File: src/rtl/alu_arbiter.sv
// Two-requester round-robin arbiter in front of a shared combinational ALU.
// A one-entry response buffer captures each granted result; it supports one grant per cycle.
module alu_arbiter #(
  parameter int OPERAND_LENGTH = 32,
  parameter int PC_LENGTH      = 12
) (
  input  logic                      clk,
  input  logic                      rst_n,

  input  logic                      req0_valid,
  output logic                      req0_ready,
  input  logic [OPERAND_LENGTH-1:0] req0_opd1,
  input  logic [OPERAND_LENGTH-1:0] req0_opd2,
  input  logic [OPERAND_LENGTH-1:0] req0_opd3,
  input  logic [OPERAND_LENGTH-1:0] req0_opd4,
  input  logic [PC_LENGTH-1:0]      req0_pc,
  input  logic [6:0]                req0_ctrl,

  input  logic                      req1_valid,
  output logic                      req1_ready,
  input  logic [OPERAND_LENGTH-1:0] req1_opd1,
  input  logic [OPERAND_LENGTH-1:0] req1_opd2,
  input  logic [OPERAND_LENGTH-1:0] req1_opd3,
  input  logic [OPERAND_LENGTH-1:0] req1_opd4,
  input  logic [PC_LENGTH-1:0]      req1_pc,
  input  logic [6:0]                req1_ctrl,

  output logic [OPERAND_LENGTH-1:0] alu_opd1,
  output logic [OPERAND_LENGTH-1:0] alu_opd2,
  output logic [OPERAND_LENGTH-1:0] alu_opd3,
  output logic [OPERAND_LENGTH-1:0] alu_opd4,
  output logic [PC_LENGTH-1:0]      alu_pc,
  output logic                      alu_pc_select,
  output logic [2:0]                alu_op_select,
  output logic [1:0]                alu_mux2_select,
  output logic                      alu_mux1_select,

  input  logic [OPERAND_LENGTH-1:0] alu_result,
  input  logic [OPERAND_LENGTH-1:0] comp_result,

  output logic                      rsp_valid,
  input  logic                      rsp_ready,
  output logic                      rsp_id,
  output logic [OPERAND_LENGTH-1:0] rsp_alu_result,
  output logic [OPERAND_LENGTH-1:0] rsp_comp_result
);

  // state | meaning
  // EMPTY | no response held, rsp_valid=0
  // FULL  | response held, rsp_valid=1 until rsp_ready
  typedef enum logic {EMPTY = 1'b0, FULL = 1'b1} state_t;

  state_t                    state_q, state_d;
  logic                      last_q, last_d;
  logic                      rsp_id_q, rsp_id_d;
  logic [OPERAND_LENGTH-1:0] rsp_alu_q, rsp_alu_d;
  logic [OPERAND_LENGTH-1:0] rsp_comp_q, rsp_comp_d;

  logic can_accept;
  logic grant;
  logic grant_id;

  // Buffer frees up in the same cycle its current entry is consumed.
  assign can_accept = (state_q == EMPTY) || rsp_ready;
  assign grant      = can_accept && (req0_valid || req1_valid);

  always_comb begin
    grant_id = 1'b0;
    if (req0_valid && req1_valid) begin
      grant_id = ~last_q;
    end else if (req1_valid) begin
      grant_id = 1'b1;
    end
  end

  always_comb begin
    alu_opd1        = '0;
    alu_opd2        = '0;
    alu_opd3        = '0;
    alu_opd4        = '0;
    alu_pc          = '0;
    alu_pc_select   = 1'b0;
    alu_op_select   = 3'b000;
    alu_mux2_select = 2'b00;
    alu_mux1_select = 1'b0;
    if (grant) begin
      if (grant_id) begin
        alu_opd1        = req1_opd1;
        alu_opd2        = req1_opd2;
        alu_opd3        = req1_opd3;
        alu_opd4        = req1_opd4;
        alu_pc          = req1_pc;
        alu_pc_select   = req1_ctrl[6];
        alu_op_select   = req1_ctrl[5:3];
        alu_mux2_select = req1_ctrl[2:1];
        alu_mux1_select = req1_ctrl[0];
      end else begin
        alu_opd1        = req0_opd1;
        alu_opd2        = req0_opd2;
        alu_opd3        = req0_opd3;
        alu_opd4        = req0_opd4;
        alu_pc          = req0_pc;
        alu_pc_select   = req0_ctrl[6];
        alu_op_select   = req0_ctrl[5:3];
        alu_mux2_select = req0_ctrl[2:1];
        alu_mux1_select = req0_ctrl[0];
      end
    end
  end

  always_ff @(posedge clk or negedge rst_n) begin
    if (!rst_n) begin
      state_q    <= EMPTY;
      last_q     <= 1'b1;
      rsp_id_q   <= 1'b0;
      rsp_alu_q  <= '0;
      rsp_comp_q <= '0;
    end else begin
      state_q    <= state_d;
      last_q     <= last_d;
      rsp_id_q   <= rsp_id_d;
      rsp_alu_q  <= rsp_alu_d;
      rsp_comp_q <= rsp_comp_d;
    end
  end

  always_comb begin
    state_d    = state_q;
    last_d     = last_q;
    rsp_id_d   = rsp_id_q;
    rsp_alu_d  = rsp_alu_q;
    rsp_comp_d = rsp_comp_q;
    case (state_q)
      EMPTY: begin
        if (grant) state_d = FULL;
      end
      FULL: begin
        if (rsp_ready && !grant) state_d = EMPTY;
      end
      default: state_d = EMPTY;
    endcase
    if (grant) begin
      last_d     = grant_id;
      rsp_id_d   = grant_id;
      rsp_alu_d  = alu_result;
      rsp_comp_d = comp_result;
    end
  end

  always_comb begin
    rsp_valid       = (state_q == FULL);
    rsp_id          = rsp_id_q;
    rsp_alu_result  = rsp_alu_q;
    rsp_comp_result = rsp_comp_q;
    req0_ready      = grant && !grant_id;
    req1_ready      = grant && grant_id;
  end

endmodule

File: config.mk
export PLATFORM = asap7
export DESIGN_NAME = alu_arbiter
export DESIGN_NICKNAME = d
export VERILOG_FILES = /design/src/rtl/alu_arbiter.sv
export SDC_FILE = /design/constraint.sdc
export NUM_CORES = 1
export LEC_CHECK = 0
export BUFFER_PORTS_ARGS = -buffer_cell BUFx3_ASAP7_75t_R
export CORE_AREA = 0.8 0.8 19 19.2
export CORNER = BC
export CTS_BUF_LIST = BUFx4_ASAP7_75t_R BUFx8_ASAP7_75t_R
export CTS_CLUSTER_DIAMETER = 50
export DETAILED_ROUTE_END_ITERATION = 6
export DIE_AREA = 0 0 19.8 20
export SYNTH_ARGS = -nofsm -noshare
export SYNTH_HDL_FRONTEND = slang
export SYNTH_SLANG_ARGS = --single-unit
export TNS_END_PERCENT = 5
File: constraint.sdc
# times in ps, capacitances in fF
create_clock -name clk -period 471 [get_ports clk]
set_input_delay 23.55 -clock clk [delete_from_list [all_inputs] [get_ports clk]]
set_output_delay 23.55 -clock clk [all_outputs]
set_load 5 [all_outputs]
==> results.md, run 1 <==
- Hold Crit Class: in -> reg
- Skew-Pair Late Insertion Delay: 46 ps
- Final Util: 38.3%
- Storage cell area: 25.4 um2
- Placer Congestion: 0.639
- Root Driver: BUFx4
- Core area: 333 um2
- Worst-path maximum fanout: 150
- Setup ws final: 27.7 ps
- Top cells by area, synth: DFFASRHQNx1 40%, AO32x1 27%, OA21x2 10%
- Drt pass-1 iters: 4
- Pwr/cell area: 7040 nW/um2
- Share of flip-flops with an asynchronous set or reset: 100%
- Antenna-violating nets left: 0
- M2 wire length: 1010 um
- Setup Crit Path Kind: reg -> out
- Max H-tree Level: 3
- # IOs: 578
- Tightest Pin Transition: 280 ps
- Critical Path End Type: output port
- Top_reg_cell synth: DFFASRHQNx1
- Die Span Y: 20 um
- Slew HR: 12.4%
- Top-area cell type share of the netlist area: 39.5%
- HPWL after detailed placement: 2860 um
- Resized cells post-CTS: 0
- First-pass GRT wire length: 4890 um
- Post-Route WL: 3560 um
- Iteration-0 DRC Markers: 254
- Worst path required time: 447 ps
- Die Area: 396 um2
- Die Wd: 19.8 um
- Cell Area, Synth: 64.3 um2
- List of most frequent post-synthesis cells: 147 x AO32x1, 68 x INVx1, 67 x DFFASRHQNx1
- Minimum clock period: 443 ps
- TritonCTS clock tree: done
- Clock Sinks: 67
- Cell accounting for the most synthesized area: DFFASRHQNx1
- Max Clk Rate: 2260 MHz
- Clock slew at reported path FFs: 18 ps
- Final #Nets: 1572
- Skew final: 3.24 ps
- Fraction of layout cells with a size suffix above 1: 65.4%
- Seq/Total Area, Yosys: 39.5%
- GRT overflow: 0
- Largest net degree at the start of global routing: 151
- Vias: 9204
- Vias in the first global route: 8387
- Initial Utilization: 19.3%
- Unrepaired setup endpoints after global routing: no
- Worst setup SP type: flop
- Total design power: 0.000899 W
- WHS: 2.52 ps
- Via-to-Cell Ratio: 6.82
- Yosys warnings: 1
- Synth-to-layout area growth: 98.5%
- WL/cell: 2.64 um
- Cell Rows: 68
- Max Cap Viol: 0
- Multi-input gate area: 30.3 um2
- FF+latch count, synth: 67
- Lkg Pwr: 74.2 nW
- DRC Markers: 0
- GRT Resource Usage Total: 9.98%
- Finish-stage setup viols: 0
- Number of diodes: 0
- Top sig layer: M5
- Max Slew Vio Count: 0
- CTS buffer count: 9
- Syn avg cell area: 0.133 um2
- VDD IR-drop max: 1.69 mV
- Place WS: 123 ps
- Synth cell types: 16
- Setup TNS: 0 ps
- WP data arrival: 420 ps
- CTS max path bufs: 2
- Tcrit/Tclk final: 94.1%
- Fin. Hold Viols: 0
- Count leader, synth: AO32x1
- M3 WL: 1340 um
- M4 wire len: 743 um
- Fill cell count: 1541
- Status: complete, no violations
- Port buffer count: 577
- Syn Inst Count: 483
power breakdown:
group | total [W] | switching, W | internal, W | leakage, nW
registers | 0.000244 | 0.0000222 | 0.000222 | 8.20
clock network | 0.000149 | 0.0000796 | 0.0000695 | 1.20
logic | 0.000506 | 0.000254 | 0.000252 | 64.8
total | 0.000899 | 0.000356 | 0.000543 | 74.2
critical path, cell delays in order (launching register included):
cell and delay, ps:
DFFASRHQNx1 51, OR2x6 39, OA211x2 86, BUFx6f 34
AO32x1 58, BUFx3 19
layer usage:
layer	GRT usage [%]	vias to the layer above
M7	0	-
M6	0	0
M5	7.76	0
M4	8.01	360
M3	15.8	1102
M2	18.8	4524
M1	-	3218
cells in the final DEF (no fill, tap or decap):
| master | instances |
|---|---|
| BUFx3 | 583 |
| AO32x1 | 147 |
| BUFx2 | 127 |
| INVx1 | 68 |
| DFFASRHQNx1 | 67 |
| TIEHIx1 | 67 |
| NAND2x1 | 66 |
| OA21x2 | 64 |
| BUFx4 | 11 |
| AO21x1 | 2 |
| INVx3 | 2 |
| OR2x6 | 1 |
| AND3x1 | 1 |
| OA211x2 | 1 |
| AND2x2 | 1 |
| NOR2x1 | 1 |
| OAI22x1 | 1 |
| INVx5 | 1 |
| BUFx8 | 1 |
| INVx2 | 1 |
| BUFx6f | 1 |
registers in the layout, summed over array words and instances (netlist names):
register         cells
rsp_alu_result      32
rsp_comp_result     32
last_q               1
rsp_id               1
rsp_valid            1
through the flow:
| step | cell area, um2 | cells |
|---|---|---|
| floorplan | 67.2 | 549 |
| global route | 128 | 1350 |
| detailed placement | 117 | 1207 |
| finish | 128 | 1350 |
| CTS | 124 | 1299 |
| global placement | 117 | 1207 |
layout make-up:
type,count,area share (%)
clock buffers,12,1.02
clock inverters,4,0.240
tie cells,67,2.30
repair buffers,711,47.3
well taps,136,3.11
multi-input cells,285,23.8
inverters,68,2.33
flip-flops and latches,67,19.9
what timing repair did:
item | 4_1_cts | 5_1_grt
setup buffers | 0 | 0
hold buffers | 76 | 51
endpoints found under the hold margin | 65 | 53
worst paths after layout:
| path | from | endpoint | slack (ps) | depth (start not counted) |
|---|---|---|---|---|
| max in group asynchronous | rst_n | last_q$_DFFE_PN1P_ | 379 | 2 |
| max | rsp_valid$_DFF_PN0_ | alu_mux2_select[0] | 28 | 5 |
| min | comp_result[29] | rsp_comp_result[29]$_DFFE_PN0P_ | 3 | 3 |
| min reg2reg | rsp_comp_result[20]$_DFFE_PN0P_ | rsp_comp_result[20]$_DFFE_PN0P_ | 48 | 2 |
| max reg2reg | rsp_valid$_DFF_PN0_ | rsp_id$_DFFE_PN0P_ | 131 | 4 |
| min in group asynchronous | rst_n | rsp_alu_result[31]$_DFFE_PN0P_ | 4 | 2 |
cells by family (layout without fill, tap and decap cells):
family,after synthesis,after routing,share of synthesized area (%)
other,1,67,0.0680
AO/OA/AOI/OAI,215,215,37.5
buffers and inverters,130,795,13.3
flip-flops,67,67,39.5
AND/OR/NAND/NOR,70,70,9.66
No activity file was read; power rests on OpenSTA's default activity.
==> run 2, diff against run 1 <==
Settings changed: CTS_CLUSTER_SIZE set to 40, RECOVER_POWER set to 100.
==> run 2 against run 1 <==
Via count up 0.78%; global-route usage did not move; count of clock-buffer cells in the layout unchanged; cell area fell by 2.5%; total power shrank 3.4%; fmax grew 0.33%; hold slack got worse by 0.088 ps; flip-flop and latch count unchanged; non-clock buffer count unchanged; clock power hardly changed; critical path depth unchanged; largest cell class unchanged; register-to-register slack improved by 3 ps.
==> results.md, run 2 (synthesis results as in run 1) <==
- Sw frac: 40.6% (+1.0 points)
- Minimum clock period: 442 ps (-1.44 ps)
- Skew-Pair Late Insertion Delay: 46 ps (about the same)
- Final #Nets: 1572 (unchanged)
- Comb power frac: 54.8% (-1.5 points)
- Drt pass-1 iters: 4 (unchanged)
- Total design power: 0.000869 W (-3.4%)
- Worst path required time: 447 ps (about the same)
- Die Span Y: 20 um (unchanged)
- Clock Sinks: 67 (unchanged)
- Multi-input gate area: 30.3 um2 (unchanged)
- DRC Markers: 0 (unchanged)
- Status: complete, no violations
- WP data arrival: 418 ps (about the same)
- Setup Crit Path Kind: reg -> out
- Tcrit/Tclk final: 93.8% (-0.31 points)
- HPWL after detailed placement: 2860 um (unchanged)
- Post-Route WL: 3560 um (+0.11%)
- GRT overflow: 0 (unchanged)
- VDD IR-drop max: 1.66 mV (-2.0%)
- Largest net degree at the start of global routing: 151 (unchanged)
- Unrepaired setup endpoints after global routing: no
- Switching power: 0.000353 W (-0.87%)
- Dpl cell area: 117 um2 (unchanged)
- Clk pwr share: 17.1% (+0.5 points)
- M2 wire length: 1020 um (+0.99%)
- Skew final: 3.27 ps (+0.0357 ps)
- Finish-stage setup viols: 0 (unchanged)
- WHS: 2.43 ps (-0.0881 ps)
- Commonest non-fill, non-tap cells in the layout: 363 x BUFx3, 347 x BUFx2, 147 x AO32x1
- TritonCTS clock tree: done
- Root Driver: BUFx4
- Critical Path End Type: output port
- Initial Utilization: 19.3% (unchanged)
- Max Slew Vio Count: 0 (unchanged)
- Cell Rows: 68 (unchanged)
- Storage cell area: 25.4 um2 (unchanged)
- Die Area: 396 um2 (unchanged)
- Max incr delay on CP: 86 ps (about the same)
- Worst setup SP type: flop
- Number of diodes: 0 (unchanged)
- Tightest Pin Transition: 296 ps (+15.8 ps)
- GRT Resource Usage Total: 9.98% (unchanged)
- Max Clk Rate: 2260 MHz (+0.33%)
- Hold Crit Class: in -> reg
- WL/cell: 2.64 um (+0.11%)
- Placer Congestion: 0.639 (unchanged)
- Register share of total power: 28.1% (+1.0 points)
- Worst-path maximum fanout: 150 (unchanged)
- CTS max path bufs: 2 (unchanged)
- M4 wire len: 741 um (-0.27%)
- M3 WL: 1340 um (-0.15%)
- Vias: 9276 (+0.78%)
- Int Pwr: 0.000516 W (-5.0%)
- Pwr/cell area: 6980 nW/um2 (-0.87%)
- Commonest non-fill, non-tap cell in the layout: BUFx3
- Max Cap Viol: 0 (unchanged)
- Reg2Reg Depth: 4 (unchanged)
- Slew HR: 7.50% (-4.9 points)
- Resized cells post-CTS: 0 (unchanged)
- Fraction of layout cells with a size suffix above 1: 65.4% (unchanged)
- Worst reg-to-reg setup slack: 134 ps (+3 ps)
- Iteration-0 DRC Markers: 250 (-1.6%)
- CTS buffer count: 9 (unchanged)
- Crit-path cells: OR2x6 -> OA211x2 -> BUFx6f -> AO32x1 -> BUFx2
- Setup TNS: 0 ps (unchanged)
- Vias in the first global route: 8387 (unchanged)
- Core area: 333 um2 (unchanged)
- Antenna-violating nets left: 0 (unchanged)
- Die Wd: 19.8 um (unchanged)
- Fill cell count: 1657 (+7.5%)
- Max H-tree Level: 3 (unchanged)
- Via-to-Cell Ratio: 6.87 (+0.78%)
- Lkg Pwr: 68.9 nW (-7.2%)
- Hold-critical path depth: 3 (unchanged)
- Clock slew at reported path FFs: 18 ps (about the same)
- # IOs: 578 (unchanged)
- First-pass GRT wire length: 4890 um (unchanged)
- Fin area: 124 um2 (-2.5%)
- CP max-delay cell: OA211x2
- Synth-to-layout area growth: 93.5%
- Fin. Hold Viols: 0 (unchanged)
- Port buffer count: 577 (unchanged)
-- run 2: cell count changes in the layout (fill, tap and decap cells not counted) --
cell,before,now
BUFx3,583,363
BUFx2,127,347
-- run 2: final cells by class --
cell class | count | area share, %
flip-flops and latches | 67 | 20.4
well taps | 136 | 3.19
clock inverters | 4 | 0.246
inverters | 68 | 2.39
tie cells | 67 | 2.36
clock buffers | 12 | 1.04
multi-input cells | 285 | 24.4
repair buffers | 711 | 46.0
-- run 2: layer usage --
metal	track usage (%)	up-vias	share of wire [%]
M4	8.01	365	21
M2	18.8	4545	29
M5	7.76	2	13
M7	0	-	0
M6	0	0	0
M3	15.8	1146	38
M1	-	3218	-
-- run 2: worst paths after layout --
check,startpoint,to
min in group asynchronous,rst_n,rsp_alu_result[31]$_DFFE_PN0P_
worst min-delay path,comp_result[29],rsp_comp_result[29]$_DFFE_PN0P_
worst max register to register,rsp_valid$_DFF_PN0_,rsp_id$_DFFE_PN0P_
worst min register to register,rsp_id$_DFFE_PN0P_,rsp_id$_DFFE_PN0P_
worst max-delay path,rsp_valid$_DFF_PN0_,alu_mux2_select[0]
max in group asynchronous,rst_n,last_q$_DFFE_PN1P_
-- run 2: critical path, delay by kind of cell (launching register included) --
| family | cells | cell delay [ps] |
|---|---|---|
| AOI/OAI and AO/OA | 2 | 142 |
| buffers and inverters | 2 | 56 |
| DFF | 1 | 51 |
| and+or+nand+nor | 1 | 38 |
-- run 2: timing repair --
| item | CTS | global route |
|---|---|---|
| hold buffers | 76 | 51 |
| setup buffers | 0 | 0 |
| hold endpoints to repair | 65 | 53 |
| endpoints found under the setup margin | 0 | 0 |
-- run 2: metrics by stage --
step / instances / worst slack [ps] / utilization [%]
6_report: 1350 / 29.1 / 37.3
5_1_grt: 1350 / 34.5 / 37.3
4_1_cts: 1299 / 68.8 / 37.2
3_5_place_dp: 1207 / 123 / 35.0
3_3_place_gp: 1207 / 125 / 35.0
2_1_floorplan: 549 / 273 / -
-- run 2: power by group through the flow --
stage	Sequential [W]	Combinational (W)	Clock, W
floorplan	0.000245	0.000270	0
global placement	0.000248	0.000478	0
detailed placement	0.000247	0.000478	0
CTS	0.000243	0.000494	0.000152
global route	0.000246	0.000490	0.000159
finish	0.000244	0.000476	0.000149
